$ cat src/rtl/wts_ocm_bus_bridge_if.sv
// Host-side OCM slot bus: level request with a one-cycle ack and data in both directions.
interface wts_ocm_bus_bridge_if;
    logic        req;
    logic        wrt;
    logic [15:0] adr;
    logic [7:0]  dbo;
    logic [7:0]  dbi;
    logic        ack;
    logic        busy;

    modport master (
        output req, wrt, adr, dbo,
        input  dbi, ack, busy
    );

    modport slave (
        input  req, wrt, adr, dbo,
        output dbi, ack, busy
    );
endinterface

$ cat src/rtl/wts_ocm_bus_bridge.sv
// Bridges OCM host cycles to a wts_core register file or its external sound RAM,
// and mixes, attenuates and left-justifies the core's audio samples.
module wts_ocm_bus_bridge #(
    parameter int RD_WAIT  = 10,
    parameter int RAM_WAIT = 1,
    parameter int CORE_W   = 12,
    parameter int OUT_W    = 15
) (
    input  logic                     clk21m,
    input  logic                     reset,
    wts_ocm_bus_bridge_if.slave      bus,
    input  logic                     sw_mono,
    input  logic [2:0]               att,
    output logic                     core_wrreq,
    output logic                     core_rdreq,
    output logic                     core_wr_active,
    output logic                     core_rd_active,
    output logic [14:0]              core_a,
    output logic [7:0]               core_d,
    input  logic [7:0]               core_q,
    input  logic                     core_mem_ncs,
    input  logic [7:0]               core_mem_a,
    input  logic signed [CORE_W-1:0] core_left,
    input  logic signed [CORE_W-1:0] core_right,
    output logic                     ramreq,
    output logic                     ramwrt,
    output logic [20:0]              ramadr,
    output logic [7:0]               ramdbo,
    input  logic [7:0]               ramdbi,
    output logic signed [OUT_W-1:0]  wavl,
    output logic signed [OUT_W-1:0]  wavr
);

    localparam logic [3:0] RD_WAIT_C  = 4'(RD_WAIT);
    localparam logic [3:0] RAM_WAIT_C = 4'(RAM_WAIT);
    localparam int         PAD        = OUT_W - CORE_W - 1;

    typedef enum logic [2:0] {
        IDLE = 3'd0,
        CWR  = 3'd1,
        CRD  = 3'd2,
        RAM  = 3'd3,
        ACK  = 3'd4
    } state_t;

    state_t      state_q, state_d;
    logic        req_q, req_d;
    logic [3:0]  cnt_q, cnt_d;
    logic [7:0]  dbi_q, dbi_d;
    logic        wrt_q, wrt_d;
    logic [14:0] adr_q, adr_d;
    logic [7:0]  dbo_q, dbo_d;
    logic        wrreq_q, wrreq_d;
    logic        rdreq_q, rdreq_d;
    logic        ramreq_q, ramreq_d;
    logic        wr_act_q, wr_act_d;
    logic        rd_act_q, rd_act_d;

    logic signed [CORE_W:0]  mix_l, mix_r;
    logic signed [OUT_W-1:0] wavl_q, wavl_d;
    logic signed [OUT_W-1:0] wavr_q, wavr_d;

    // Arithmetic attenuation followed by placing the sample at the top of the output word.
    function automatic logic signed [OUT_W-1:0] att_justify(
        input logic signed [CORE_W:0] s,
        input logic [2:0]             sh
    );
        logic signed [CORE_W:0]  y;
        logic signed [OUT_W-1:0] w;
        y = s >>> sh;
        w = OUT_W'(y);
        return w <<< PAD;
    endfunction

    always_ff @(posedge clk21m or posedge reset) begin
        if (reset) begin
            state_q  <= IDLE;
            req_q    <= 1'b0;
            cnt_q    <= '0;
            dbi_q    <= '0;
            wrt_q    <= 1'b0;
            adr_q    <= '0;
            dbo_q    <= '0;
            wrreq_q  <= 1'b0;
            rdreq_q  <= 1'b0;
            ramreq_q <= 1'b0;
            wr_act_q <= 1'b0;
            rd_act_q <= 1'b0;
            wavl_q   <= '0;
            wavr_q   <= '0;
        end else begin
            state_q  <= state_d;
            req_q    <= req_d;
            cnt_q    <= cnt_d;
            dbi_q    <= dbi_d;
            wrt_q    <= wrt_d;
            adr_q    <= adr_d;
            dbo_q    <= dbo_d;
            wrreq_q  <= wrreq_d;
            rdreq_q  <= rdreq_d;
            ramreq_q <= ramreq_d;
            wr_act_q <= wr_act_d;
            rd_act_q <= rd_act_d;
            wavl_q   <= wavl_d;
            wavr_q   <= wavr_d;
        end
    end

    // req_q tracks the level every cycle, so a request held through a busy period never re-triggers.
    always_comb begin
        state_d  = state_q;
        req_d    = bus.req;
        cnt_d    = cnt_q;
        dbi_d    = dbi_q;
        wrt_d    = wrt_q;
        adr_d    = adr_q;
        dbo_d    = dbo_q;
        wrreq_d  = 1'b0;
        rdreq_d  = 1'b0;
        ramreq_d = 1'b0;
        wr_act_d = wr_act_q;
        rd_act_d = rd_act_q;

        unique case (state_q)
            IDLE: begin
                if (bus.req && !req_q) begin
                    wrt_d = bus.wrt;
                    adr_d = bus.adr[14:0];
                    dbo_d = bus.dbo;
                    if (!core_mem_ncs) begin
                        state_d  = RAM;
                        ramreq_d = 1'b1;
                        cnt_d    = RAM_WAIT_C;
                    end else if (bus.wrt) begin
                        state_d  = CWR;
                        wrreq_d  = 1'b1;
                        wr_act_d = 1'b1;
                    end else begin
                        state_d  = CRD;
                        rdreq_d  = 1'b1;
                        rd_act_d = 1'b1;
                        cnt_d    = RD_WAIT_C;
                    end
                end
            end
            CWR: begin
                state_d = ACK;
            end
            CRD: begin
                cnt_d = cnt_q - 4'd1;
                if (cnt_q == 4'd1) begin
                    dbi_d   = core_q;
                    state_d = ACK;
                end
            end
            RAM: begin
                cnt_d = cnt_q - 4'd1;
                if (cnt_q == 4'd1) begin
                    if (!wrt_q) begin
                        dbi_d = ramdbi;
                    end
                    state_d = ACK;
                end
            end
            ACK: begin
                wr_act_d = 1'b0;
                rd_act_d = 1'b0;
                state_d  = IDLE;
            end
            default: begin
                state_d = IDLE;
            end
        endcase
    end

    // Mono sum is one bit wider than a sample, so it cannot overflow.
    always_comb begin
        mix_l = (CORE_W+1)'(core_left);
        mix_r = (CORE_W+1)'(core_right);
        if (sw_mono) begin
            mix_l = (CORE_W+1)'(core_left) + (CORE_W+1)'(core_right);
            mix_r = mix_l;
        end
        wavl_d = att_justify(mix_l, att);
        wavr_d = att_justify(mix_r, att);
    end

    assign bus.dbi        = dbi_q;
    assign bus.ack        = (state_q == ACK);
    assign bus.busy       = (state_q != IDLE);
    assign core_wrreq     = wrreq_q;
    assign core_rdreq     = rdreq_q;
    assign core_wr_active = wr_act_q;
    assign core_rd_active = rd_act_q;
    assign core_a         = adr_q;
    assign core_d         = dbo_q;
    assign ramreq         = ramreq_q;
    assign ramwrt         = wrt_q;
    assign ramadr         = {core_mem_a, adr_q[12:0]};
    assign ramdbo         = dbo_q;
    assign wavl           = wavl_q;
    assign wavr           = wavr_q;

endmodule

$ cat src/flat_wrapper.sv
// flat-port wrapper written by rule: the top's interface ports become plain ports
module wts_ocm_bus_bridge_flat 
#(
    parameter int RD_WAIT  = 10,
    parameter int RAM_WAIT = 1,
    parameter int CORE_W   = 12,
    parameter int OUT_W    = 15
)
  (clk21m, reset, sw_mono, att, core_wrreq, core_rdreq, core_wr_active, core_rd_active, core_a, core_d, core_q, core_mem_ncs, core_mem_a, core_left, core_right, ramreq, ramwrt, ramadr, ramdbo, ramdbi, wavl, wavr, bus_req, bus_wrt, bus_adr, bus_dbo, bus_dbi, bus_ack, bus_busy);
  wts_ocm_bus_bridge_if bus_i ();
  input  logic clk21m;
  input  logic reset;
  input  logic sw_mono;
  input  logic [2:0] att;
  output logic core_wrreq;
  output logic core_rdreq;
  output logic core_wr_active;
  output logic core_rd_active;
  output logic [14:0] core_a;
  output logic [7:0] core_d;
  input  logic [7:0] core_q;
  input  logic core_mem_ncs;
  input  logic [7:0] core_mem_a;
  input  logic signed [CORE_W-1:0] core_left;
  input  logic signed [CORE_W-1:0] core_right;
  output logic ramreq;
  output logic ramwrt;
  output logic [20:0] ramadr;
  output logic [7:0] ramdbo;
  input  logic [7:0] ramdbi;
  output logic signed [OUT_W-1:0] wavl;
  output logic signed [OUT_W-1:0] wavr;
  input wire logic [$bits(bus_i.req)-1:0] bus_req;
  input wire logic [$bits(bus_i.wrt)-1:0] bus_wrt;
  input wire logic [$bits(bus_i.adr)-1:0] bus_adr;
  input wire logic [$bits(bus_i.dbo)-1:0] bus_dbo;
  output wire logic [$bits(bus_i.dbi)-1:0] bus_dbi;
  output wire logic [$bits(bus_i.ack)-1:0] bus_ack;
  output wire logic [$bits(bus_i.busy)-1:0] bus_busy;
  assign bus_i.req = bus_req;
  assign bus_i.wrt = bus_wrt;
  assign bus_i.adr = bus_adr;
  assign bus_i.dbo = bus_dbo;
  assign bus_dbi = bus_i.dbi;
  assign bus_ack = bus_i.ack;
  assign bus_busy = bus_i.busy;
  wts_ocm_bus_bridge #(.RD_WAIT(RD_WAIT), .RAM_WAIT(RAM_WAIT), .CORE_W(CORE_W), .OUT_W(OUT_W)) u_core (.clk21m(clk21m), .reset(reset), .bus(bus_i), .sw_mono(sw_mono), .att(att), .core_wrreq(core_wrreq), .core_rdreq(core_rdreq), .core_wr_active(core_wr_active), .core_rd_active(core_rd_active), .core_a(core_a), .core_d(core_d), .core_q(core_q), .core_mem_ncs(core_mem_ncs), .core_mem_a(core_mem_a), .core_left(core_left), .core_right(core_right), .ramreq(ramreq), .ramwrt(ramwrt), .ramadr(ramadr), .ramdbo(ramdbo), .ramdbi(ramdbi), .wavl(wavl), .wavr(wavr));
endmodule
$ cat config.mk
export PLATFORM = asap7
export DESIGN_NAME = wts_ocm_bus_bridge_flat
export DESIGN_NICKNAME = d
export VERILOG_FILES = /design/src/rtl/wts_ocm_bus_bridge_if.sv /design/src/rtl/wts_ocm_bus_bridge.sv /design/src/flat_wrapper.sv
export SDC_FILE = /design/constraint.sdc
export NUM_CORES = 1
export LEC_CHECK = 0
export ABC_AREA = 1
export BUFFER_PORTS_ARGS = -buffer_cell BUFx3_ASAP7_75t_R
export CAP_MARGIN = 0
export CORE_MARGIN = 1
export CORE_UTILIZATION = 54
export CORNER = TC
export DETAILED_ROUTE_END_ITERATION = 8
export HOLD_SLACK_MARGIN = 8.0
export PLACE_DENSITY = 0.82
export SETUP_SLACK_MARGIN = 40.0
export SLEW_MARGIN = 20
export SYNTH_ARGS = -nofsm -noshare
export SYNTH_HDL_FRONTEND = slang
export SYNTH_SLANG_ARGS = --single-unit
$ cat constraint.sdc
# times in ps, capacitances in fF
create_clock -name clk21m -period 340 [get_ports clk21m]
set_clock_uncertainty 20 [all_clocks]
set_input_delay 17 -clock clk21m [delete_from_list [all_inputs] [get_ports clk21m]]
set_output_delay 17 -clock clk21m [all_outputs]
set_load 10 [all_outputs]
---- After elaboration in Yosys (flattened, before gate mapping) ----
Index checks and enable logic that the tools add are counted.
operators by class
  add/sub/neg operators ................... 2
  multipliers ............................. 0
  div/mod/pow operators ................... 0
  magnitude comparators ................... 0
  equal/unequal tests ..................... 14
  shift operators ......................... 2
  muxes and demuxes ....................... 34
  bitwise gates (word level) .............. 0
  reductions and logical operators ........ 14
operator list
  operator                                          number
  two-way mux 13 bit                                2
  >>> shifter 13 x 3 -> 13 bit                      2
  two-way mux 8 bit                                 3
  two-way mux 1 bit                                 17
  case mux 8 bit (2 select lines)                   1
  adder 12 x 12 -> 13 bit                           1
  two-way mux 4 bit                                 3
  AND reduction 4 bit                               3
  two-way mux 3 bit                                 3
  case mux 3 bit (3 select lines)                   1
  != test 2 x 1 -> 1 bit, second input constant     4
  != test 2 bit, second input constant              4
  case mux 4 bit (2 select lines)                   1
  == test 3 x 2 -> 1 bit, second input constant     2
  nonzero test 2 bit                                3
  == test 4 x 1 -> 1 bit, second input constant     1
  case mux 1 bit (2 select lines)                   2
  AND reduction 2 bit                               2
  subtractor 4 x 1 -> 4 bit, second input constant  1
  == test 3 x 1 -> 1 bit, second input constant     1
  == test 3 bit, second input constant              1
  logical NOT 3 bit                                 1
  != test 3 bit, second input constant              1
  AND reduction 3 bit                               1
  other kinds (5)                                   5
word-level totals
  register bits after elaboration ......... 71
  bits in latches ......................... 0
  memory bits (writable) .................. 0
  ROM bits ................................ 0
  output and inout port bits .............. 98
  memories kept ........................... 0

---- Longest topological paths before layout ----
Gate-level depths: netlist of run 1.
  depth after elaboration ................. 4
  mapped depth ............................ 14
  gate-level depth less buffers ........... 14

---- Worst setup path after synthesis of run 1 ----
Ideal clock, no wire load.
  path kind ............................... input-to-reg
  from .................................... input port core_left[0]
  to ...................................... register u_core.wavl_q[9] (netlist: u_core.wavl[9])
  library setup time ...................... 23.7 ps
  data arrival time ....................... 281.6 ps
  data required time ...................... 296.3 ps
  slack ................................... 14.7 ps
  stages on the path ...................... 14
  cells stage by stage .................... NAND2x1 INVx1 FAx1 INVx1 NAND2x1 AOI21x1 INVx1 OAI21x1 AND2x2 OAI21x1 NAND2x1 AOI21x1 OAI21x1 NAND2x1
on the way
  word-level cells in the longest chain between the ends .. 3
ends and longest elaborated chain
  what                              RTL line                   RTL
  start: declaration                flat_wrapper.sv:24         input logic signed [CORE_W-1:0] core_left;
  adder 12 x 12 -> 13 bit           wts_ocm_bus_bridge.sv:181  mix_l = (CORE_W+1)'(core_left) + (CORE_W+1)'(core_right);
  two-way mux 13 bit (*)            wts_ocm_bus_bridge.sv:180  if (sw_mono) begin
  >>> shifter 13 x 3 -> 13 bit (*)  wts_ocm_bus_bridge.sv:70   y = s >>> sh;
  via u_core.wavl_d[9]              wts_ocm_bus_bridge.sv:60   logic signed [OUT_W-1:0] wavl_q, wavl_d;
  end signal: assignment            wts_ocm_bus_bridge.sv:104  wavl_q <= wavl_d;
  end: declaration                  wts_ocm_bus_bridge.sv:60
Mark *: on every way through the listed nets, which the timed path passes. The rest lies on a longest branch.
A chain may end at the register's enable or synchronous reset.

---- Final worst setup path of run 1 ----
  from .................................... register u_core.state_q[2]
  to ...................................... register u_core.cnt_q[1]
on the way
  word-level cells in the longest chain between the ends .. 4
  elaborated cells between the ends (all ways) .. 9
  those cells by class .................... 4 x eq/ne; 1 x mux; 4 x reduce/logical
ends and longest elaborated chain
  what                                  RTL line                   RTL
  start: declaration                    wts_ocm_bus_bridge.sv:46   state_t state_q, state_d;
  start signal: assignment              wts_ocm_bus_bridge.sv:92   state_q <= state_d;
  == test 3 x 2 -> 1 bit                wts_ocm_bus_bridge.sv:124  unique case (state_q)
  OR reduction 2 bit (no source line)   --
  nonzero test 2 bit (no source line)   --
  AND reduction 3 bit (no source line)  --
  end signal: assignment                wts_ocm_bus_bridge.sv:94   cnt_q <= cnt_d;
  end: declaration                      wts_ocm_bus_bridge.sv:48   logic [3:0] cnt_q, cnt_d;
Parallel ways exist; a longest one is shown, timed or not.

==> impl_metrics.csv, run 1 <==
group,metric,value,unit
outcome,run_status,"completed",
sta,rsz0062_at_grt,"no",
global_route,grt_start_max_net_pins,27,
drt,post-route-drc-count,0,
sta,setup_total_negative_slack,0,ps
die,initial_utilization,55.2,%
flow_run,cap_viol_max_count,0,
placed_design,buffer_ports.inserted,157,
global_route,global_route_wire_length_before_repair,3340,um
clock_tree,cts.clk_slew.worst_paths,21,ps
pwr,post-layout-total-power,1.67,mW
pwr,clockPowerShare,12.0,%
clock_tree,clk-insertion-delay-late,62,ps
sta,fin_crit,299,ps
setup_path,path_max_fanout,6,
pwr,comb_power_share,65.9,%
die,fp.dieArea,199,um2
synthesis,ys_seq_area_share,34.1,%
die,core-area,143,um2
global_route,number_of_global_route_vias_before_repair,6854,
synthesis,synth.largest_area_cell,"DFFASRHQNx1",
setup_path,critical_path.top_delay_family,"compound AO/OA/AOI/OAI gates",
clock_tree,cts-htree-levels,3,
setup_path,timing.critical_path.from_type,"flop",
setup_path,critPathMaxStageDelay,75,ps
placed_design,gp_congestion,0.577,
sta,postLayoutSetupSlackWorst,40.8,ps
sta,fin_hold_ws,9.95,ps
drt,postRouteAntennaNets,0,
drt,drt-vias-per-instance,6.53,
synthesis,synthTopCellsByArea,"DFFASRHQNx1 (34%), OAI21x1 (10%), NAND2x1 (7.8%), AOI21x1 (6.6%), AO21x1 (6.5%)",
clock_tree,cts.sinks,71,
worst_hold_path,hold_path_class,"primary input to flop",
setup_path,cp.buffers_inverters,2,
sta,achievable-frequency,3340,MHz
drt,vias,7192,
layout,layout-drive-gt1-share,41.2,%
drt,drt_wl_total,2140,um
setup_path,reg2reg_to,"u_core.cnt_q[1]",
clock_tree,tritoncts,"done",
placed_design,postPlaceCellArea,95.6,um2
placed_design,dp_worst_setup_slack,-9.46,ps
synthesis,flop_and_latch_count_out_of_synthesis,71,
synthesis,synth_area,79.0,um2
clock_tree,cts.root.buffer_cell,"BUFx4",
global_route,track_usage,13.1,%
setup_path,endpoint,"u_core.cnt_q[1]",
die,chipHeight,14.1,um
drt,count_of_routing_violations_after_the_opening_detailed_route_iteration,178,
pwr,power_per_cell_area,15300,nW/um2
setup_path,crit_top_cell,"AO21x1",
die,die_x,14.1,um
global_route,global_route.overflow_total,0,
sta,relSlewSlack,51.4,%
pwr,max-vdd-ir-drop,4.74,mV
drt,drt_first_pass_iters,4,
synthesis,synth_top_area_share,34.1,%
setup_path,worst_path_max_delay_cell,"DFFASRHQNx1",
synthesis,postSynthAreaPerCell,0.120,um2
setup_path,worstSetupPathDepth,7,
pwr,power_leakage,81.2,nW
setup_path,critical_path.endpoint_type,"flop",
pwr,internal_power,0.799,mW
sta,setup_viol,0,
setup_path,reg2reg_setup_slack,41,ps
placed_design,dp_cells,934,
sta,final_max_slew_viol_count,0,
layout,finish.net_count,1090,
setup_path,timing.rr.start,"u_core.state_q[2]",
clock_tree,max-clock-path-buffers,2,
pwr,p_switching,0.871,mW
layout,non_filler_cells_final,1101,
layout,stdcell_area,109,um2
die,num_io_pins,179,
layout,area_growth_syn_to_layout,37.9,%
setup_path,beginning_of_the_critical_path,"u_core.state_q[2]",
placed_design,place.detailed.hpwl,1370,um
sta,final.period_utilization,88.0,%
pwr,sequentialPowerShare,22.1,%
setup_path,timing.critical_path.required,365,ps
setup_path,critical_path.cell_chain,"INVx2, NOR2x2, AND2x2, AO21x1, INVx1, AO21x1, AO21x1",
synthesis,synthDistinctLibCells,36,
synthesis,synth_cells,658,
pwr,sw_frac_of_total,52.2,%
sta,max_slew.worst_pin.slew,155,ps
layout,final_util,76.2,%
clock_tree,tritoncts.num_buffers,9,
layout,antenna_cells_inserted,0,
setup_path,cp.arrival,324,ps
die,row_count,44,
setup_path,criticalPathCategory,"flop to flop",
synthesis,ys_warn_count,1,
setup_path,rr_worst_depth,7,
drt,post_drt_wl_per_cell,1.94,um
sta,hold_viol,0,
cells in the final DEF, fill, tap and decap left out, types with 38 or more instances in the layout:
master and instances:
INVx1 113, OAI21x1 69, NOR2x1 38, TIEHIx1 71, BUFx2 147, NAND2x1 68, AOI21x1 45, DFFASRHQNx1 71
BUFx3 179, AO21x1 59
cells by family after synthesis:
logic type	Yosys count	share of synthesized area, %
flip-flops	71	34.1
AND/OR/NAND/NOR	186	21.9
other	2	0.111
adder cells (fa/ha/maj)	3	0.591
buffers and inverters	180	12.5
AO/OA/AOI/OAI	204	28.4
XOR/XNOR	12	2.45
cells in the mapped netlist:
library cell / instances
AOI22x1: 2
AOI21x1: 45
OR2x2: 1
OR4x1: 1
INVx4: 1
BUFx6f: 2
XNOR2x2: 3
OAI21x1: 69
XOR2x2: 8
MAJx2: 2
AO22x1: 1
INVx3: 1
XNOR2x1: 1
NAND2x1: 70
OA21x2: 9
BUFx5: 1
NOR2x1: 39
NAND3x1: 3
OA211x2: 4
FAx1: 1
TIELOx1: 1
INVx1: 118
DFFASRHQNx1: 71
NOR2x2: 5
NOR3x1: 1
INVx2: 1
AND3x1: 37
OAI22x1: 7
AO221x1: 1
TIEHIx1: 1
OA22x2: 7
NAND2x2: 7
OR3x1: 3
BUFx2: 56
AO21x1: 59
AND2x2: 19
power by group through the flow:
| stage | registers [mW] | logic, mW | clock network (mW) |
|---|---|---|---|
| 4_1_cts | 0.365 | 1.07 | 0.199 |
| 5_1_grt | 0.372 | 1.13 | 0.209 |
| 6_report | 0.369 | 1.10 | 0.201 |
| 3_3_place_gp | 0.370 | 1.01 | 0 |
| 2_1_floorplan | 0.368 | 0.831 | 0 |
| 3_5_place_dp | 0.372 | 1.02 | 0 |
registers in the layout, indices dropped and copies added (netlist names), 3 cells and up:
register,flops
u_core.bus.dbi,8
u_core.cnt_q,4
u_core.core_a,15
u_core.core_d,8
u_core.state_q,3
u_core.wavl,13
u_core.wavr,13
layout make-up:
type	count	area (um2)
multi-input combinational	405	42.3
fill	621	34.1
sequential	71	26.9
timing repair buffer	325	26.3
inverter	121	5.45
tie	75	3.28
tap	88	2.57
clock buffer	16	2.16
metal layers:
| metal | wire length [um] | GRT usage, % | share of wire (%) |
|---|---|---|---|
| M2 | 610 | 26.0 | 29 |
| M3 | 1160 | 29.6 | 54 |
| M4 | 268 | 3.52 | 13 |
| M5 | 100 | 3.93 | 4.7 |
| M6 | 0 | 0.0328 | 0 |
| M7 | 0 | 0 | 0 |
worst min-delay path by stage:
stage                 start           endpoint  slack, ps  cells past startpoint
2_1_floorplan       bus_req       u_core.req_q        -13                      0
3_3_place_gp        bus_req       u_core.req_q          2                      1
3_5_place_dp        bus_req       u_core.req_q          2                      1
4_1_cts           core_q[7]  u_core.bus.dbi[7]          8                      5
5_1_grt           core_q[2]  u_core.bus.dbi[2]          9                      5
6_report       core_left[7]     u_core.wavl[6]         10                      7
worst min-delay path, delay by kind of cell:
| family | cells | cell delay (ps) |
|---|---|---|
| compound gates | 4 | 48 |
| buf+inv | 2 | 26 |
| simple gates | 1 | 16 |
timing repair:
item	4_1_cts	5_1_grt
setup endpoints to repair	28	10
resized for setup	2	2
setup buffers	1	4
hold buffers	145	1
pin swaps	0	5
hold endpoints to repair	92	1
Note: power is estimated with default switching activity, not from simulation.
==> inputs of run 2 (changes only) <==
- ABC_AREA: 1 -> 0
- CORE_UTILIZATION: 54 -> 55
- GPL_TIMING_DRIVEN: default -> 0
- SETUP_SLACK_MARGIN: 40.0 -> default
==> impl_metrics.csv, run 2 <==
group,metric,value,unit
outcome,run_status,"completed",
drt,drt_wl_total,2420,um
setup_path,crit_top_cell,"BUFx2",
sta,fin_crit,331,ps
die,core-area,163,um2
setup_path,path_max_fanout,10,
synthesis,flop_and_latch_count_out_of_synthesis,71,
global_route,track_usage,13.0,%
drt,post_drt_wl_per_cell,1.99,um
synthesis,synth_top_area_share,29.4,%
global_route,grt_start_max_net_pins,29,
synthesis,synthTopCellsByArea,"DFFASRHQNx1 (29%), OA21x2 (5.5%), BUFx2 (5.4%), INVx1 (4.7%), AO21x1 (4.7%)",
layout,non_filler_cells_final,1218,
drt,postRouteAntennaNets,0,
layout,antenna_cells_inserted,0,
sta,final.period_utilization,97.4,%
die,die_x,14.9,um
placed_design,postPlaceCellArea,112,um2
sta,relSlewSlack,72.2,%
setup_path,cp.arrival,356,ps
setup_path,timing.rr.start,"u_core.state_q[1]",
sta,achievable-frequency,3020,MHz
setup_path,reg2reg_to,"u_core.bus.dbi[5]",
setup_path,timing.critical_path.from_type,"flop",
worst_hold_path,hold_path_end,"u_core.wavr[11]",
layout,final_util,76.7,%
layout,largest_register_ff_count,15,
setup_path,criticalPathCategory,"flop to flop",
drt,drt-vias-per-instance,6.81,
global_route,global_route.overflow_total,0,
setup_path,reg2reg_setup_slack,9,ps
drt,count_of_routing_violations_after_the_opening_detailed_route_iteration,200,
clock_tree,tritoncts,"done",
layout,final_cell_mix,"BUFx2 (209), BUFx3 (160), INVx1 (98)",
placed_design,gp_congestion,0.588,
clock_tree,tritoncts.num_buffers,9,
die,row_count,47,
clock_tree,cts.sinks,71,
drt,drt_first_pass_iters,4,
setup_path,timing.critical_path.required,365,ps
layout,stdcell_area,125,um2
sta,setup_viol,0,
synthesis,synth_flop_cell,"DFFASRHQNx1",
clock_tree,cts.root.buffer_cell,"BUFx4",
pwr,power_leakage,99.1,nW
synthesis,ys_warn_count,1,
setup_path,rr_worst_depth,7,
drt,post-route-drc-count,0,
flow_run,cap_viol_max_count,0,
worst_hold_path,hold_path_class,"primary input to flop",
layout,layout_commonest_cell,"BUFx2",
synthesis,ys_seq_area_share,29.4,%
clock_tree,clk-insertion-delay-late,64,ps
die,initial_utilization,56.1,%
synthesis,synth.largest_area_cell,"DFFASRHQNx1",
worst_hold_path,worstHoldStart,"att[1]",
synthesis,asyncSetResetFlopFracSynth,100,%
placed_design,buffer_ports.inserted,152,
layout,finish.net_count,1202,
sta,hold_viol,0,
global_route,global_route_wire_length_before_repair,3800,um
setup_path,critical_path.endpoint_type,"flop",
worst_hold_path,timing.hold.worst_path_depth,5,
layout,layout-drive-gt1-share,54.8,%
die,chipHeight,14.9,um
synthesis,synth_cells,734,
synthesis,synth_most_common_cell,"INVx1",
die,num_io_pins,179,
layout,area_growth_syn_to_layout,36.6,%
clock_tree,max-clock-path-buffers,2,
sta,final_max_slew_viol_count,0,
setup_path,worst_path_max_delay_cell,"DFFASRHQNx1",
synthesis,synthDistinctLibCells,46,
clock_tree,cts.clk_slew.worst_paths,25,ps
synthesis,synth_top_cells_by_count,"INVx1 (99), DFFASRHQNx1 (71), BUFx2 (68)",
clock_tree,cts-htree-levels,3,
placed_design,place.detailed.hpwl,1640,um
die,fp.dieArea,222,um2
pwr,power_per_cell_area,13900,nW/um2
pwr,max-vdd-ir-drop,4.91,mV
setup_path,critPathMaxStageDelay,72,ps
setup_path,critical_path.cell_chain,"INVx1, NAND2x1, NOR2x2, BUFx2, OA211x2, BUFx2, AOI21x1",
sta,setup_total_negative_slack,0,ps
drt,vias,8297,
sta,max_slew.worst_pin.slew,89.1,ps
placed_design,dp_cells,1055,
synthesis,postSynthAreaPerCell,0.125,um2
synthesis,synth_area,91.6,um2
global_route,number_of_global_route_vias_before_repair,7586,
==> run 2: power by group <==
part	switching (mW)	total [mW]	internal, mW
combinational	0.760	1.19	0.425
clock	0.0909	0.168	0.0774
sequential	0.0378	0.387	0.350
==> run 2: cells by family (layout without fill, tap and decap cells) <==
kind of cell	after synthesis	count (layout)	synth area share [%]
AOI/OAI and AO/OA	227	227	30.9
xor gates and xnor gates	22	22	3.87
adders and majority gates	3	3	0.510
buffers and inverters	187	504	12.9
DFF	71	71	29.4
other	2	75	0.0955
and+or+nand+nor	222	222	22.4
==> run 2: how the worst max path moves through the flow <==
stage                            startpoint                 to  slack [ps]  cells after the start
final                     u_core.state_q[1]  u_core.bus.dbi[5]           9                      7
after floorplan                core_left[0]     u_core.wavr[8]         -12                     10
after detailed placement       core_left[0]     u_core.wavr[8]         -63                     11
after global routing      u_core.state_q[1]  u_core.bus.dbi[5]        -0.5                      7
after CTS                      core_left[0]     u_core.wavr[8]           2                     11
after global placement         core_left[0]     u_core.wavr[8]         -61                     11
==> run 2: what timing repair did <==
| item | 4_1_cts | 5_1_grt |
|---|---|---|
| hold buffers | 142 | 0 |
| setup endpoints to repair | 1 | 12 |
| hold endpoints to repair | 111 | 0 |
| pin swaps | 0 | 2 |
| resized for setup | 1 | 2 |
| setup buffers | 0 | 6 |
==> run 2: routing by layer <==
metal / vias up / routed length, um / GRT usage (%)
M1: 3163 / - / -
M2: 4405 / 814 / 28.6
M3: 629 / 1230 / 27.9
M4: 98 / 269 / 2.64
M5: 2 / 104 / 4.00
M6: 0 / 1 / 0
M7: - / 0 / 0
==> run 2: layout make-up <==
cell class,instances,area [um2]
buffer,88,8.11
clock buffer,11,1.33
timing repair buffer,302,24.9
multi-input combinational,474,53.2
inverter,99,4.36
sequential,71,26.9
clock inverter,4,0.335
tap,94,2.74
tie,75,3.28
fill,755,38.0
==> run 2: per-stage QoR <==
step | total power, mW | setup slack, ps | hold slack (ps)
after floorplan | 1.27 | -12.3 | -13.4
after global placement | 1.51 | -60.7 | 5.87
after detailed placement | 1.52 | -63.1 | 6.03
after CTS | 1.71 | 2.41 | 9.78
after global routing | 1.78 | -0.457 | 11.0
final | 1.74 | 8.72 | 12.4
==> run 2: critical path: cells and delay by family, from the launching register on <==
family / cells / cell delay [ps]
AO/OA/AOI/OAI: 2 / 55
flip-flops: 1 / 72
buffers and inverters: 3 / 90
AND/OR/NAND/NOR: 2 / 74
==> inputs of run 3 (changes only) <==
- CELL_PAD_IN_SITES_DETAIL_PLACEMENT: default -> 0
- CELL_PAD_IN_SITES_GLOBAL_PLACEMENT: default -> 1
- CORE_MARGIN: 1 -> default
- CORE_UTILIZATION: 55 -> 43
- PLACE_DENSITY: 0.82 -> 0.83
==> impl_metrics.csv, run 3 (synthesis results as in run 2) <==
group,metric,value,unit
outcome,run_status,"completed",
drt,drt_wl_total,2250,um
sta,setup_viol,0,
layout,layout_commonest_cell,"BUFx2",
setup_path,timing.rr.start,"u_core.state_q[1]",
setup_path,timing.critical_path.required,361,ps
sta,relSlewSlack,76.1,%
sta,fin_crit,334,ps
sta,fin_hold_ws,10.7,ps
layout,largest_register_ff_count,15,
setup_path,beginning_of_the_critical_path,"core_left[0]",
worst_hold_path,hold_path_class,"primary input to flop",
clock_tree,tritoncts.num_buffers,9,
clock_tree,cts.root.buffer_cell,"BUFx4",
pwr,max-vdd-ir-drop,6.58,mV
sta,max_slew.worst_pin.slew,76.5,ps
clock_tree,cts.clk_slew.worst_paths,23,ps
global_route,global_route.overflow_total,0,
sta,final.period_utilization,98.2,%
pwr,power_leakage,98.8,nW
layout,final_cell_mix,"BUFx2 (210), BUFx3 (158), INVx1 (98)",
placed_design,dp_worst_setup_slack,-62.7,ps
clock_tree,tritoncts,"done",
drt,vias,7938,
drt,postRouteAntennaNets,0,
setup_path,timing.critical_path.from_type,"primary input",
pwr,power_per_cell_area,13700,nW/um2
setup_path,critical_path.endpoint_type,"flop",
die,core-area,208,um2
setup_path,cp.arrival,355,ps
layout,layout-drive-gt1-share,54.9,%
clock_tree,max-clock-path-buffers,2,
global_route,grt_start_max_net_pins,36,
die,row_count,53,
sta,final_max_slew_viol_count,0,
global_route,number_of_global_route_vias_before_repair,7460,
placed_design,place.detailed.hpwl,1730,um
layout,non_filler_cells_final,1229,
drt,count_of_routing_violations_after_the_opening_detailed_route_iteration,151,
placed_design,gp_congestion,0.576,
die,num_io_pins,179,
drt,post-route-drc-count,0,
drt,post_drt_wl_per_cell,1.83,um
worst_hold_path,worstHoldStart,"core_right[4]",
flow_run,cap_viol_max_count,0,
sta,achievable-frequency,3000,MHz
clock_tree,clk-insertion-delay-late,63,ps
global_route,global_route_wire_length_before_repair,3610,um
layout,area_growth_syn_to_layout,36.9,%
placed_design,buffer_ports.inserted,152,
clock_tree,cts-htree-levels,3,
setup_path,criticalPathCategory,"primary input to flop",
die,fp.dieArea,275,um2
layout,final_util,60.3,%
setup_path,path_max_fanout,10,
die,chipHeight,16.6,um
die,die_x,16.6,um
global_route,track_usage,9.76,%
placed_design,dp_cells,1067,
drt,drt_first_pass_iters,4,
die,initial_utilization,44.0,%
layout,finish.net_count,1200,
layout,antenna_cells_inserted,0,
clock_tree,cts.sinks,71,
sta,rsz0062_at_grt,"yes",
drt,drt-vias-per-instance,6.46,
sta,hold_viol,0,
sta,postLayoutSetupSlackWorst,6.23,ps
run 3: changes by cell type in the layout (fill, tap and decap cells not counted), sizes merged:
cell,delta
BUF,-1
run 3: layout make-up:
cell class	count	area (um2)
clock buffer	12	1.34
sequential	71	26.9
tie	75	3.28
multi-input combinational	474	53.2
fill	1174	82.5
inverter	99	4.36
buffer	88	8.09
timing repair buffer	300	24.7
tap	106	3.09
clock inverter	4	0.350
run 3: per-stage QoR:
stage / setup TNS, ps / cell area (um2) / power (mW)
floorplan: -42.1 / 95.6 / 1.27
global placement: -979 / 112 / 1.51
detailed placement: -984 / 113 / 1.52
CTS: 0 / 125 / 1.72
global route: -6.54 / 125 / 1.77
finish: 0 / 125 / 1.72
run 3: worst paths after layout:
kind / to / slack, ps / depth (start not counted)
max: u_core.wavr[8] / 6 / 11
min: u_core.wavr[2] / 11 / 5
max reg2reg: u_core.bus.dbi[6] / 7 / 7
min reg2reg: u_core.bus.dbi[0] / 37 / 1
max in group asynchronous: u_core.wavr[12] / 164 / 9
min in group asynchronous: u_core.bus.dbi[3] / 28 / 7
run 3: worst max-delay path, cell delays in order:
cell and delay, ps:
BUFx3 17, AND2x4 21, FAx1 41, OA211x2 47
OA31x2 33, BUFx6f 24, NAND2x1 9, OA211x2 44
AO32x1 36, AOI211x1 24, OA222x2 38
run 3: metal layers:
| metal | wire (um) | GRT usage (%) |
|---|---|---|
| M2 | 888 | 23.5 |
| M3 | 1100 | 19.8 |
| M4 | 180 | 1.58 |
| M5 | 73 | 2.55 |
| M6 | 0 | 0 |
| M7 | 0 | 0 |
run 3: repair_timing:
| item | CTS | global route |
|---|---|---|
| pin swaps | 0 | 2 |
| setup buffers | 0 | 5 |
| endpoints found under the setup margin | 1 | 8 |
| endpoints found under the hold margin | 136 | 0 |
| hold buffers | 141 | 0 |
| resized for setup | 1 | 2 |
run 3: where the power goes:
group / leakage, nW / internal [mW] / switching [mW]
Clock: 2.03 / 0.0758 / 0.0877
Sequential: 12.9 / 0.350 / 0.0349
Combinational: 83.9 / 0.425 / 0.747
